$ cat src/rtl/uart_rx_fifo.sv
// uart_rx_fifo: first-word-fall-through FIFO fed by a UART receiver.
// A push is generated on each rising edge of rx_ready (frame done);
// entries carry {rx_error, rx_data}. Pops occur when m_valid && m_ready.
//
// Ports:
//   clk, rst       - clock, asynchronous active-high reset
//   rx_ready       - receiver ready level (low while a frame arrives)
//   rx_data        - received character
//   rx_error       - receiver stop/parity error flag
//   m_valid        - head entry available (!empty)
//   m_data/m_error - head entry data and error tag
//   m_ready        - consumer pop request
//   count          - number of stored entries
//   full / empty   - occupancy flags
//   overflow       - sticky: a frame was dropped because the FIFO was full
//   clr_overflow   - synchronous clear of overflow (a coincident drop wins)
//
// Build option: define UART_RX_FIFO_DROP_ERR_EN to discard errored
// frames instead of storing them; m_error is then tied low.

module uart_rx_fifo #(
    parameter int DATA_BITS = 8,
    parameter int DEPTH     = 16
) (
    input  logic                       clk,
    input  logic                       rst,
    input  logic                       rx_ready,
    input  logic [DATA_BITS-1:0]       rx_data,
    input  logic                       rx_error,
    output logic                       m_valid,
    output logic [DATA_BITS-1:0]       m_data,
    output logic                       m_error,
    input  logic                       m_ready,
    output logic [$clog2(DEPTH):0]     count,
    output logic                       full,
    output logic                       empty,
    output logic                       overflow,
    input  logic                       clr_overflow
);

    localparam int AW = $clog2(DEPTH);

`ifdef UART_RX_FIFO_DROP_ERR_EN
    localparam int EW = DATA_BITS;
`else
    localparam int EW = DATA_BITS + 1;
`endif

    localparam logic [AW:0]   CNT_ONE = 1;
    localparam logic [AW:0]   CNT_MAX = DEPTH[AW:0];
    localparam logic [AW-1:0] PTR_ONE = 1;

    logic [EW-1:0] r_mem [DEPTH];
    logic [AW-1:0] r_wptr;
    logic [AW-1:0] r_rptr;
    logic [AW:0]   r_count;
    logic          r_rdy_q;
    logic          r_overflow;

    logic          w_push_req;
    logic          w_push;
    logic          w_pop;
    logic          w_full;
    logic          w_empty;
    logic          w_wr_en;
    logic          w_drop;
    logic [EW-1:0] w_wr_entry;
    logic [EW-1:0] w_head;

    // Rising edge of rx_ready marks the end of a frame. r_rdy_q resets
    // high so the receiver's idle-high ready does not look like an edge.
    assign w_push_req = rx_ready && !r_rdy_q;

`ifdef UART_RX_FIFO_DROP_ERR_EN
    assign w_push     = w_push_req && !rx_error;
    assign w_wr_entry = rx_data;
`else
    assign w_push     = w_push_req;
    assign w_wr_entry = {rx_error, rx_data};
`endif

    assign w_full  = (r_count == CNT_MAX);
    assign w_empty = (r_count == '0);
    assign w_pop   = !w_empty && m_ready;

    // When full, a simultaneous pop frees the slot being written
    // (write and read pointers coincide), so the push is accepted.
    assign w_wr_en = w_push && (!w_full || w_pop);
    assign w_drop  = w_push && w_full && !w_pop;

    assign w_head = r_mem[r_rptr];

    assign m_valid  = !w_empty;
    assign m_data   = w_head[DATA_BITS-1:0];
`ifdef UART_RX_FIFO_DROP_ERR_EN
    assign m_error  = 1'b0;
`else
    assign m_error  = w_head[DATA_BITS];
`endif
    assign count    = r_count;
    assign full     = w_full;
    assign empty    = w_empty;
    assign overflow = r_overflow;

    // Storage is deliberately not reset.
    always_ff @(posedge clk) begin
        if (w_wr_en) begin
            r_mem[r_wptr] <= w_wr_entry;
        end
    end

    always_ff @(posedge clk or posedge rst) begin
        if (rst) begin
            r_rdy_q    <= 1'b1;
            r_wptr     <= '0;
            r_rptr     <= '0;
            r_count    <= '0;
            r_overflow <= 1'b0;
        end else begin
            r_rdy_q <= rx_ready;

            if (w_wr_en) begin
                r_wptr <= r_wptr + PTR_ONE;
            end
            if (w_pop) begin
                r_rptr <= r_rptr + PTR_ONE;
            end

            unique case ({w_wr_en, w_pop})
                2'b10:   r_count <= r_count + CNT_ONE;
                2'b01:   r_count <= r_count - CNT_ONE;
                default: r_count <= r_count;
            endcase

            if (w_drop) begin
                r_overflow <= 1'b1;
            end else if (clr_overflow) begin
                r_overflow <= 1'b0;
            end
        end
    end

endmodule

$ cat config.mk
export PLATFORM = asap7
export DESIGN_NAME = uart_rx_fifo
export DESIGN_NICKNAME = d
export VERILOG_FILES = /design/src/rtl/uart_rx_fifo.sv
export SDC_FILE = /design/constraint.sdc
export NUM_CORES = 1
export LEC_CHECK = 0
export ABC_AREA = 1
export ABC_CLOCK_PERIOD_IN_PS = 350
export BUFFER_PORTS_ARGS = -buffer_cell BUFx2_ASAP7_75t_R
export CAP_MARGIN = 30
export CORE_UTILIZATION = 45
export CORNER = BC
export DETAILED_ROUTE_END_ITERATION = 8
export HOLD_SLACK_MARGIN = 5.0
export SLEW_MARGIN = 30
export SYNTH_ARGS = -nofsm -noshare
export SYNTH_HDL_FRONTEND = slang
export SYNTH_SLANG_ARGS = --single-unit
export TNS_END_PERCENT = 5
$ cat constraint.sdc
# times in ps, capacitances in fF
create_clock -name clk -period 350 [get_ports clk]
set_input_delay 35 -clock clk [delete_from_list [all_inputs] [get_ports clk]]
set_output_delay 35 -clock clk [all_outputs]
set_load 5 [all_outputs]
==> results.md, run 1 <==
Cells and area:
- The finished cells cover 136.8 sq um.
- In the layout the commonest cells are 214 x AO21x1, 144 x DFFHQNx1, 96 x INVx1.
- The synthesis-to-finish area growth is 7.232%.
- The final net count is 1007.
- The area of all sequential standard cells is 47.68 sq um.
- Leaving out fill and tap cells, the most frequent cell in the layout is AO21x1.
- In the final layout, the multi-input gates occupy 68.50 sq um.
- The share of final-layout standard cells stronger than drive strength 1 is 0.1882.
- Once layout is complete, the cells apart from fillers number 1128.
- The number of antenna diodes in the final layout is 0.
- The layout has 1477 filler cells.

Critical path:
- STA classifies the critical path endpoint as an output pin.
- The worst path arrival time is 291 ps.
- The critical path ends at m_data[6].
- The source of the worst register-to-register timing path is count[3]$_DFFE_PP0P_.
- The worst register-to-register path has a depth of 8.
- For this design, the slowest cell found on the critical path is DFFASRHQNx1.
- Walking the worst path, the cells encountered are BUFx6f, AND2x2, OA21x2, AO21x1, OAI22x1, BUFx2.
- Data on the critical path is required at its endpoint by 315 ps.
- The category of cells accounting for the largest share of critical-path delay is buffers and inverters.
- The number of gates on the worst path with buffers counted is 6.
- The critical path is of the register to output pin type.
- In this run the critical register-to-register path is captured at r_mem[1][8]$_DFFE_PP_.
- The type of element launching the critical path is a register.
- Of all nets on the critical path, the largest fanout is 81.
- In this run the register-to-register setup slack is 61 ps.
- The critical path starts at r_rptr[0]$_DFFE_PP0P_.
- The maximum cell stage delay along the critical path is 49 ps.
- The critical path contains buffers and inverters numbering 2 combined.

Global routing:
- Entering global routing, the biggest net connects 82 pins.
- The total routing usage reported by global routing is 0.09755.
- The number of global-route vias before repair is 7627.
- After global routing the overflow that remains totals 0.
- The first global-routing pass estimated 4335 microns of wire.

Timing:
- The worst slew slack as a fraction of its limit is 0.5124.
- Setup violations remaining at the end of the flow were counted as 0.
- Setup repair after global routing left no endpoint under its margin.
- The final critical delay including setup and external delays is 326.2 ps.
- For this run, the top clock speed supported by timing is 3065 MHz.
- The setup TNS after final layout is 0 ps.
- For the pin with the worst max-slew slack, the measured transition is 156.0 ps.
- The tightest hold margin is 11.60 ps.
- The final cycle utilization of the critical path is 0.9321.
- The count of endpoints failing hold in the final timing report is 0.
- The clock skew after layout is 5.385 ps.
- The final number of max-transition violations is 0.

CTS:
- The total number of clock tree sinks is 159.
- Clock-pin slew was measured on the worst setup and hold paths at 14 ps.
- The buffer cell driving the clock tree root is BUFx4.
- CTS built an H-tree with a depth of 4.
- The clock passes through at most 2 buffers.
- The clock latency of the later-clocked register in the worst-skew pair is 64 ps.
- The number of buffers inserted during clock tree synthesis is 17.
- The clock tree from TritonCTS is built.
- The number of gates resized after CTS was 0.

Logic synthesis:
- The share of the Yosys chip area taken by registers is 0.3736.
- Synthesis produced a netlist whose cell count is 963.
- The number of distinct standard cells referenced by the synthesized netlist is 29.
- For this run, the number of Yosys warnings is 1.
- The synthesized area per cell is 0.1325 sq um.
- The summed instance area of the synthesized netlist is 127.6 sq um.
- The number of synthesized register bits is 159.

Die:
- The region available for standard cell placement spans 281.1 sq um.
- The floorplan has 62 rows.
- The die is 18.84 microns tall.
- The die boundary width is 18.84 microns.
- For this design the top-level I/O count stands at 32.
- The initial utilization of the core area, before any placement, comes to 0.4539.
- The die outline area is 354.9 sq um.

Job:
- The number of max-cap violations is 0.

Detailed routing:
- The count of nets left with antenna violations once routing finished came out at 0.
- The average vias per placed instance is 7.465.
- The DRC violations left is 0.
- The number of DRC markers after the initial detailed-route iteration is 125.
- The first detailed-routing pass ran for 4 iterations.
- The vias after detailed routing is 8420.
- Dividing the detail-routed wire length by the instance count gives 2.489 microns.
- The detailed-route wire length is 2808 microns.

Place:
- The placed wire-length estimate after detailed placement is 1774 microns.
- In this run, placement finished with an instance count of 1078.
- The count of input and output buffers is 31.
- The placed instances occupy a cell area of 129.7 sq um.
- The routability congestion estimate is 0.5430.

Worst hold path:
- The path class of the tightest hold or removal check is input port to register.

Power:
- The worst-case IR drop observed on VDD is 7.706 mV.
- The overall power consumption is 4.671 mW.
- Summed over all cells, the static leakage comes to 69.77 nW.
- The cell area power density is 34140 nW/um^2.

Outcome:
- The flow ran to the end, and the final reports show no timing, DRC or antenna violations.
-- cell usage after synthesis --
master / number / area (sq um)
AND2x2: 13 / 1.137
AND3x1: 19 / 1.662
AO21x1: 214 / 18.72
AO32x1: 1 / 0.1166
AOI21x1: 79 / 9.215
BUFx2: 53 / 3.864
BUFx3: 5 / 0.4374
BUFx4: 1 / 0.1021
BUFx4f: 6 / 0.6998
BUFx5: 3 / 0.3499
BUFx6f: 10 / 1.458
DFFASRHQNx1: 15 / 5.686
DFFHQNx1: 144 / 41.99
FAx1: 2 / 0.4082
INVx1: 97 / 4.243
INVx2: 3 / 0.1750
INVx3: 1 / 0.07290
NAND2x1: 11 / 0.9623
NAND2x2: 9 / 1.312
NAND3x2: 3 / 0.8748
NOR2x1: 74 / 6.474
NOR2x2: 22 / 3.208
NOR3x1: 63 / 10.10
NOR3x2: 3 / 0.8748
OA21x2: 18 / 1.837
OAI21x1: 73 / 8.515
OAI22x1: 9 / 1.312
TIEHIx1: 1 / 0.04374
XOR2x2: 11 / 1.764
-- worst reg2reg max path: stages, from the launching register on --
cell and delay, ps:
DFFASRHQNx1 49, NAND2x2 16, NOR2x2 13, NAND2x1 9, OAI21x1 34, NOR2x2 42, NAND2x1 86, NAND2x1 18
OAI21x1 8
-- routing by layer --
metal	routed length, microns	global-route usage	part of all wire	vias to the layer above
M1	-	-	-	3245
M2	1207	0.2415	0.43	4824
M3	1396	0.1968	0.50	313
M4	174	0.01983	0.062	38
M5	30	0.01516	0.011	0
M6	0	0	0	0
M7	0	0	0	-
-- where the power goes --
part	switching [mW]	internal [mW]
Sequential	0.216	1.33
Combinational	1.39	1.01
Clock	0.288	0.432
Total	1.90	2.77
-- per-stage QoR --
stage,worst slack [ps],utilization
floorplan,93.02,-
global placement,74.11,0.4612
detailed placement,71.93,0.4612
CTS,26.16,0.4865
finish,23.77,0.4868
global route,17.94,0.4868
-- worst min-delay path by stage --
| stage | from | end | slack (ps) | cells past startpoint |
|---|---|---|---|---|
| 2_1_floorplan | rx_ready | r_rdy_q$_DFF_PP1_ | 25 | 0 |
| 4_1_cts | rx_ready | r_rdy_q$_DFF_PP1_ | 5 | 4 |
| 3_5_place_dp | r_mem[15][4]$_DFFE_PP_ | r_mem[15][4]$_DFFE_PP_ | 36 | 1 |
| 3_3_place_gp | r_mem[15][1]$_DFFE_PP_ | r_mem[15][1]$_DFFE_PP_ | 36 | 1 |
| 5_1_grt | m_ready | overflow$_DFFE_PP0P_ | 11 | 4 |
| 6_report | m_ready | overflow$_DFFE_PP0P_ | 12 | 4 |
-- flip-flops by register name (all words and copies together) (netlist names) --
| register | count |
|---|---|
| count | 5 |
| overflow | 1 |
| r_rptr | 4 |
| r_wptr | 4 |
| r_rdy_q | 1 |
| r_mem | 144 |
-- logic make-up after synthesis --
group / Yosys count / share of synthesized area
xor gates and xnor gates: 11 / 0.01382
AOI/OAI and AO/OA: 394 / 0.3112
buffers and inverters: 179 / 0.08934
adders and majority gates: 2 / 0.003199
DFF: 159 / 0.3736
other: 1 / 0.0003427
and+or+nand+nor: 217 / 0.2085
-- layout make-up --
type	instances	share of cell area
multi-input cells	624	0.5005
flip-flops and latches	159	0.3484
repair buffers	73	0.04400
clock buffers	24	0.03793
inverters	101	0.03292
well taps	124	0.02642
clock inverters	8	0.005007
tie cells	15	0.004794
-- what timing repair did --
item,4_1_cts,5_1_grt
setup buffers,0,0
endpoints found under the setup margin,0,0
hold endpoints to repair,58,1
hold buffers,17,1
Power figures use the tool's default switching activity.
==> inputs of run 2 (changes only) <==
ABC_AREA = not set   (was 1)
CTS_BUF_LIST = BUFx8_ASAP7_75t_R   (was not set)
TNS_END_PERCENT = not set   (was 5)
==> run 2 against run 1 <==
Sequential share of layout area increased by 4.3 points. Synthesized cell count down 5.3%. Non-clock buffer count fell by 21. Combinational power decreased by 22%. Maximum frequency increased by 3.2%. Worst hold slack got worse by 1.4 ps. Die area fell by 9.6%. Sequential power about the same. Worst setup slack gained 10 ps. Routed wire length fell by 9.7%. Clock skew decreased by 0.71 ps. Global-route usage is 0.25 points lower. Critical endpoint is now m_data[1]. Largest cell class unchanged. Largest power group unchanged. Highest routed layer unchanged.
==> results.md, run 2 <==
Outcome:
- Outcome: complete, no violations (unchanged).

Timing:
- The final cycle utilization of the critical path is 0.9027 (was 0.9321).
- The slew at the pin closest to its max-slew limit is 136.7 ps (was 156.0 ps).
- The worst slew slack as a fraction of its limit is 0.5729 (was 0.5124).
- The post-layout worst setup margin is 34.04 ps (was 23.77 ps).
- The final critical delay including setup and external delays is 316.0 ps (was 326.2 ps).
- The number of failing setup endpoints in the final timing report is 0 (unchanged).
- The timing-limited maximum frequency came to 3165 MHz (was 3065 MHz).
- The clock skew after layout is 4.678 ps (was 5.385 ps).
- The count of endpoints failing hold in the final timing report is 0 (unchanged).
- Setup repair after global routing missed its margin: no (unchanged).
- The setup TNS after final layout is 0 ps (unchanged).
- The final number of max-transition violations was 0 (unchanged).

CTS:
- The total number of clock tree sinks was 159 (unchanged).
- The buffer cell driving the clock tree root is BUFx8 (was BUFx4).
- The clock-pin slew on the worst setup and hold paths was 13 ps (was 14 ps).
- The clock tree from TritonCTS is built (unchanged).
- The clock latency of the later-clocked register in the worst-skew pair is 50 ps (was 64 ps).
- The maximum count of clock buffers along a single path is 2 (unchanged).
- The number of buffers inserted during clock tree synthesis was 17 (unchanged).
- The number of buffers inserted to repair setup after CTS is 0 (unchanged).
- The number of levels the H-tree was split into came to 4 (unchanged).

Place:
- The count of input and output buffers was 31 (unchanged).
- The worst setup slack before clock tree synthesis is 50.96 ps (was 71.93 ps).
- The routability congestion estimate is 0.5514 (was 0.5430).
- The placed wire-length estimate after detailed placement was 1572 microns (was 1774 microns).
- The total instance count after detailed placement is 1021 (was 1078).

Cells and area:
- The area of the multi-input gates came to 55.01 sq um (was 68.50 sq um).
- The most frequent standard cell in the layout excluding fill and tap cells was AO21x1 (unchanged).
- The synthesis-to-finish area growth is 7.027% (was 7.232%).
- The post-layout instance count excluding filler cells was 1057 (was 1128).
- The area of all sequential standard cells came to 47.68 sq um (unchanged).
- The register with the most flip-flops is r_mem (unchanged).
- The final net count is 944 (was 1007).
- The number of flip-flops in the largest register was 144 (unchanged).
- The share of final-layout standard cells stronger than drive strength 1 is 0.2136 (was 0.1882).
- The layout filler cell count is 1298 (was 1477).
- Commonest cells after routing, fill and taps aside: 145 x AO21x1, 144 x DFFHQNx1, 136 x INVx1 (was 214 x AO21x1, 144 x DFFHQNx1, 96 x INVx1).
- The count of inserted antenna diode cells is 0 (unchanged).

Die:
- The placement row count was 58 (was 62).
- The initial cell density of the core is 0.4581 (was 0.4539).
- The die outline area was 320.7 sq um (was 354.9 sq um).
- The number of top-level pins was 32 (unchanged).
- The die boundary width is 17.91 microns (was 18.84 microns).
- The core area is 248.6 sq um (was 281.1 sq um).
- The height of the die is 17.91 microns (was 18.84 microns).

Power:
- The clock network fraction of total power came to 0.142 (was 0.154).
- The combinational cell fraction of total power is 0.468 (was 0.514).
- The cell area power density is 32950 nW/um^2 (was 34140 nW/um^2).
- The internal power of the cells is 2.465 mW (was 2.773 mW).
- The net switching share of the total power was 0.3863 (was 0.4063).
- The largest vdd supply drop is 9.195 mV (was 7.706 mV).
- The leakage power summed over all cells came to 69.65 nW (was 69.77 nW).
- The fraction of power consumed by sequential logic came to 0.390 (was 0.332).
- The switching power of the nets was 1.552 mW (was 1.898 mW).

Global routing:
- The pin count of the biggest net entering global routing came to 72 (was 82).
- The total routing usage reported by global routing is 0.09501 (was 0.09755).
- The global-route wire length before repair is 3851 microns (was 4335 microns).
- The residual overflow from global routing was 0 (unchanged).
- The number of global-route vias before repair came to 7034 (was 7627).

Detailed routing:
- The number of DRC markers after the initial detailed-route iteration is 215 (was 125).
- The M4 routed wirelength is 191 microns (was 174 microns).
- The routed wire length per instance is 2.400 microns (was 2.489 microns).
- The average vias per placed instance is 7.728 (was 7.465).
- The remaining antenna violation count after routing is 0 (unchanged).
- The DRC violations left is 0 (unchanged).
- The M3 wirelength from detailed routing was 1190 microns (was 1396 microns).
- The detailed-route wire length is 2537 microns (was 2808 microns).
- The total iterations of the first detailed-routing run is 3 (was 4).
- The M2 layer wirelength in the final routing was 1129 microns (was 1207 microns).
- The vias after detailed routing is 8168 (was 8420).

Critical path:
- The type of element launching the critical path is a register (unchanged).
- The top fanout value on the critical path came to 19 (was 81).
- The critical path class was register to output pin (unchanged).
- The setup slack of the most critical reg-to-reg path is 46 ps (was 61 ps).
- The worst path arrival time was 281 ps (was 291 ps).
- The type of element capturing the critical path is an output pin (unchanged).
- The worst path required time was 315 ps (about the same).

Logic synthesis:
- The sequential cell area fraction in the yosys report came to 0.4186 (was 0.3736).
- The most instantiated library cell after synthesis is AO21x1 (unchanged).
- The number of distinct standard cells referenced by the synthesized netlist is 33 (was 29).
- The summed instance area of the synthesized netlist came to 113.9 sq um (was 127.6 sq um).
- The async set or reset register ratio after synthesis is 0.09434 (unchanged).
- The synthesized area per cell is 0.1249 sq um (was 0.1325 sq um).
- The cell type with the highest aggregate area in the netlist is DFFHQNx1 (unchanged).
- Most area-consuming cells after synthesis: DFFHQNx1 37%, AO21x1 11%, AOI21x1 7.5% (was DFFHQNx1 33%, AO21x1 15%, NOR3x1 7.9%).
- The leading register cell type out of synthesis is DFFHQNx1 (unchanged).
- The synthesized netlist cell count is 912 (was 963).
- The warning count from the yosys run is 1 (unchanged).
- Most common library cells after synthesis: 145 x AO21x1, 144 x DFFHQNx1, 137 x INVx1, 86 x AND3x1, 78 x NAND2x1 (was 214 x AO21x1, 144 x DFFHQNx1, 97 x INVx1, 79 x AOI21x1, 74 x NOR2x1).
- The number of synthesized register bits is 159 (unchanged).
- The area share of the largest cell type after synthesis is 0.3687 (was 0.3290).

Job:
- The number of max-cap violations is 0 (unchanged).

Worst hold path:
- The worst hold path class was input port to register (unchanged).
[run 2: final timing paths]
path,start,to,depth (start not counted)
max,r_rptr[0]$_DFFE_PP0P_,m_data[1],5
min,rx_ready,r_rdy_q$_DFF_PP1_,3
max reg2reg,count[2]$_DFFE_PP0P_,count[3]$_DFFE_PP0P_,10
min reg2reg,r_mem[15][4]$_DFFE_PP_,r_mem[15][4]$_DFFE_PP_,2
max in group asynchronous,rst,r_rdy_q$_DFF_PP1_,3
min in group asynchronous,rst,count[0]$_DFFE_PP0P_,3
[run 2: cells by family after synthesis]
family | share of synthesized area
compound gates | 0.2876
simple gates | 0.1805
buf+inv | 0.09805
flops | 0.4186
xor+xnor | 0.01126
fa+ha+maj | 0.003584
other cells | 0.0003840
[run 2: layout make-up]
| type | count | share of cell area |
|---|---|---|
| tie cells | 15 | 0.005382 |
| well taps | 116 | 0.02775 |
| flip-flops and latches | 159 | 0.3911 |
| clock buffers | 21 | 0.03014 |
| multi-input cells | 545 | 0.4513 |
| repair buffers | 52 | 0.03648 |
| clock inverters | 11 | 0.008133 |
| inverters | 138 | 0.04975 |
[run 2: repair_timing]
| action | in CTS | in global routing |
|---|---|---|
| setup endpoints to repair | 0 | 7 |
| resized for setup | 0 | 1 |
| endpoints found under the hold margin | 6 | 0 |
| hold buffers | 4 | 0 |
[run 2: metrics by stage]
step,utilization,area [sq um],power [mW],hold slack (ps)
6_report,0.4903,121.9,4.017,10.23
5_1_grt,0.4903,121.9,4.139,8.222
4_1_cts,0.4903,121.9,4.017,7.379
3_5_place_dp,0.4703,116.9,3.462,38.05
3_3_place_gp,0.4703,116.9,3.459,37.91
2_1_floorplan,-,114.5,3.202,25.03
[run 2: power by group through the flow]
stage / clock network, mW / logic [mW] / registers, mW
6_report: 0.571 / 1.88 / 1.57
3_5_place_dp: 0 / 1.87 / 1.59
5_1_grt: 0.592 / 1.96 / 1.59
4_1_cts: 0.573 / 1.88 / 1.57
2_1_floorplan: 0 / 1.64 / 1.56
3_3_place_gp: 0 / 1.87 / 1.59
[run 2: critical path, stage by stage (launching register included)]
cell	delay, ps
DFFASRHQNx1	84
INVx2	39
OA211x2	42
OA33x2	32
AND3x1	13
BUFx2	19
[run 2: metal layers]
metal,track usage,part of all wire,vias to the layer above
M7,0,0,-
M6,0,0,0
M5,0.01737,0.010,0
M4,0.02252,0.075,27
M3,0.1777,0.47,364
M2,0.2481,0.45,4667
M1,-,-,3110
==> inputs of run 3 (changes only) <==
ABC_CLOCK_PERIOD_IN_PS = 270   (was 350)
CORE_MARGIN = 1.5   (was not set)
PLACE_DENSITY = 0.66   (was not set)
clock period = 270 ps   (was 350 ps; I/O delays follow)
==> run 3 against run 2 <==
Cell area rose by 4.5%. Sequential share of layout area fell by 1.7 points. Sequential cell count did not move. Global-route usage fell by 1.2 points. Via count fell by 0.51%. Combinational power rose by 40%. Register-to-register slack got worse by 36 ps. First-iteration DRC count rose by 1.4%. Worst hold slack got worse by 3.0 ps. Total power rose by 34%. Final cell count rose by 2.9%. Largest power group unchanged.
==> results.md, run 3 (synthesis gave the netlist of run 2 again) <==
Outcome:
- Outcome: complete, no violations (unchanged).

Timing:
- The timing-limited maximum frequency is 3711 MHz.
- The worst slew slack as a fraction of its limit is 0.6596 (was 0.5729).
- In the finished design, the share of the clock period the worst path needs comes to 0.9980.
- The count of endpoints failing hold in the final timing report is 0 (unchanged).
- Setup repair after global routing missed its margin: yes (was no).
- The number of failing setup endpoints in the final timing report is 0 (unchanged).
- The worst path needs 269.5 ps of the cycle, external delays included.
- The clock skew after layout is 5.611 ps (was 4.678 ps).
- The slew at the pin closest to its max-slew limit is 108.9 ps (was 136.7 ps).
- The setup TNS after final layout is 0 ps (unchanged).
- The tightest hold margin is 7.271 ps (was 10.23 ps).
- The final number of max-transition violations is 0 (unchanged).

Critical path:
- The reg-to-reg endpoint is count[3]$_DFFE_PP0P_ (unchanged).
- The worst path required time is 243 ps (was 315 ps).
- The type of element capturing the critical path is an output pin (unchanged).
- The critical path class is register to output pin (unchanged).
- The type of element launching the critical path is a register (unchanged).
- The setup slack of the most critical reg-to-reg path came to 10 ps (was 46 ps).
- The top fanout value on the critical path was 29 (was 19).
- The source of the worst register-to-register timing path is count[0]$_DFFE_PP0P_ (was count[2]$_DFFE_PP0P_).
- The worst path arrival time is 242 ps (was 281 ps).
- The number of cells traversed by the worst register-to-register path is 10 (unchanged).

Global routing:
- The residual overflow from global routing is 0 (unchanged).
- The total routing usage reported by global routing is 0.08294 (was 0.09501).
- The global-route wire length before repair is 3815 microns (was 3851 microns).
- The pin count of the biggest net entering global routing came to 41 (was 72).
- The number of global-route vias before repair is 6981 (was 7034).

Die:
- The number of top-level pins is 32 (unchanged).
- The placement row count came to 58 (unchanged).
- The die outline area is 357.6 sq um (was 320.7 sq um).
- The initial cell density of the core is 0.4581 (unchanged).
- The die boundary width was 18.91 microns (was 17.91 microns).
- The core area came to 248.6 sq um (unchanged).
- The height of the die is 18.91 microns (was 17.91 microns).

Cells and area:
- The final net count is 975 (was 944).
- Commonest cells after routing, fill and taps aside: 145 x AO21x1, 144 x DFFHQNx1, 134 x INVx1 (was 145 x AO21x1, 144 x DFFHQNx1, 136 x INVx1).
- The share of final-layout standard cells stronger than drive strength 1 was 0.2459 (was 0.2136).
- The post-layout instance count excluding filler cells came to 1088 (was 1057).
- The count of inserted antenna diode cells is 0 (unchanged).
- The cell area after layout is 127.4 sq um (was 121.9 sq um).
- The most frequent standard cell in the layout excluding fill and tap cells is AO21x1 (unchanged).
- The number of flip-flops in the largest register was 144 (unchanged).
- The synthesis-to-finish area growth is 11.85% (was 7.027%).
- The register with the most flip-flops is r_mem (unchanged).

Worst hold path:
- The worst hold path class was input port to asynchronous set/reset pin (was input port to register).

Detailed routing:
- The vias after detailed routing is 8126 (was 8168).
- The routed wire length per instance is 2.297 microns (was 2.400 microns).
- The remaining antenna violation count after routing is 0 (unchanged).
- The total iterations of the first detailed-routing run is 4 (was 3).
- The average vias per placed instance is 7.469 (was 7.728).
- The number of DRC markers after the initial detailed-route iteration is 218 (was 215).
- The detailed-route wire length is 2499 microns (was 2537 microns).
- The DRC violations left is 0 (unchanged).

Place:
- The placed instance area is 119.4 sq um (was 116.9 sq um).
- The placed wire-length estimate after detailed placement is 1571 microns (was 1572 microns).
- The total instance count after detailed placement is 1040 (was 1021).
- The routability congestion estimate is 0.5489 (was 0.5514).
- The count of input and output buffers is 31 (unchanged).

CTS:
- The total number of clock tree sinks is 159 (unchanged).
- The clock latency of the later-clocked register in the worst-skew pair is 51 ps (was 50 ps).
- The number of buffers inserted during clock tree synthesis is 17 (unchanged).
- The number of levels the H-tree was split into came to 4 (unchanged).
- The maximum count of clock buffers along a single path is 2 (unchanged).
- The buffer cell driving the clock tree root is BUFx8 (unchanged).
- The clock tree from TritonCTS is built (unchanged).
- The clock-pin slew on the worst setup and hold paths is 16 ps (was 13 ps).

Power:
- The overall power consumption was 5.370 mW (was 4.017 mW).
- The cell area power density is 42150 nW/um^2 (was 32950 nW/um^2).
- The leakage power summed over all cells came to 73.60 nW (was 69.65 nW).
- The largest vdd supply drop was 15.50 mV (was 9.195 mV).

Job:
- The number of max-cap violations is 0 (unchanged).
-- run 3: cell count changes in the layout (fill, tap and decap cells not counted), sizes merged --
cell	delta
BUF	+27
CKINVDC	+6
INV	-2
-- run 3: power by group --
part / switching (mW) / internal, mW
clock: 0.396 / 0.328
combinational: 1.37 / 1.27
sequential: 0.323 / 1.69
-- run 3: what timing repair did --
action / 4_1_cts / 5_1_grt
hold endpoints to repair: 16 / 0
hold buffers: 6 / 0
setup buffers: 6 / 1
setup endpoints to repair: 10 / 9
cloned: 1 / 2
gates resized for setup: 3 / 15
pin swaps: 3 / 4
-- run 3: cell type report --
cell class                      instances  area [sq um]
Sequential cell                       159         47.68
Tie cell                               15        0.6561
Timing Repair Buffer                   83         8.413
Tap cell                              116         3.383
Inverter                              138         6.094
Multi-Input combinational cell        545         55.42
Clock inverter                         15         2.785
Fill cell                            1278         121.2
Clock buffer                           17         2.974
-- run 3: worst max-delay path by stage --
| stage | from | endpoint | slack, ps | depth (start not counted) |
|---|---|---|---|---|
| after floorplan | count[2]$_DFFE_PP0P_ | count[3]$_DFFE_PP0P_ | -15 | 10 |
| after global placement | count[0]$_DFFE_PP0P_ | count[3]$_DFFE_PP0P_ | 6 | 10 |
| after detailed placement | count[0]$_DFFE_PP0P_ | count[3]$_DFFE_PP0P_ | 2 | 10 |
| after CTS | r_rptr[1]$_DFFE_PP0P_ | m_data[7] | 1 | 7 |
| after global routing | r_rptr[1]$_DFFE_PP0P_ | m_data[2] | -5 | 7 |
| final | r_rptr[0]$_DFFE_PP0P_ | m_data[4] | 0.5 | 8 |
-- run 3: critical path: stages, from the launching register on --
cell         delay (ps)
DFFASRHQNx1          43
BUFx6f               17
BUFx6f               13
BUFx16f              18
NAND2x1               8
OA211x2              28
OR3x1                23
AND3x1               14
BUFx2                19
-- run 3: through the flow --
step / setup WS [ps] / utilization
global placement: 6.379 / 0.4801
global route: -4.612 / 0.5124
floorplan: -14.86 / -
CTS: 1.257 / 0.5093
detailed placement: 1.664 / 0.4801
finish: 0.5269 / 0.5124
-- run 3: routing by layer --
layer  up-vias  routed length (microns)  global-route usage
M1        3172                        -                   -
M2        4466                     1069              0.2171
M3         463                     1162              0.1543
M4          25                      237             0.02075
M5           0                       29             0.01339
M6           0                        0                   0
M7           -                        0                   0
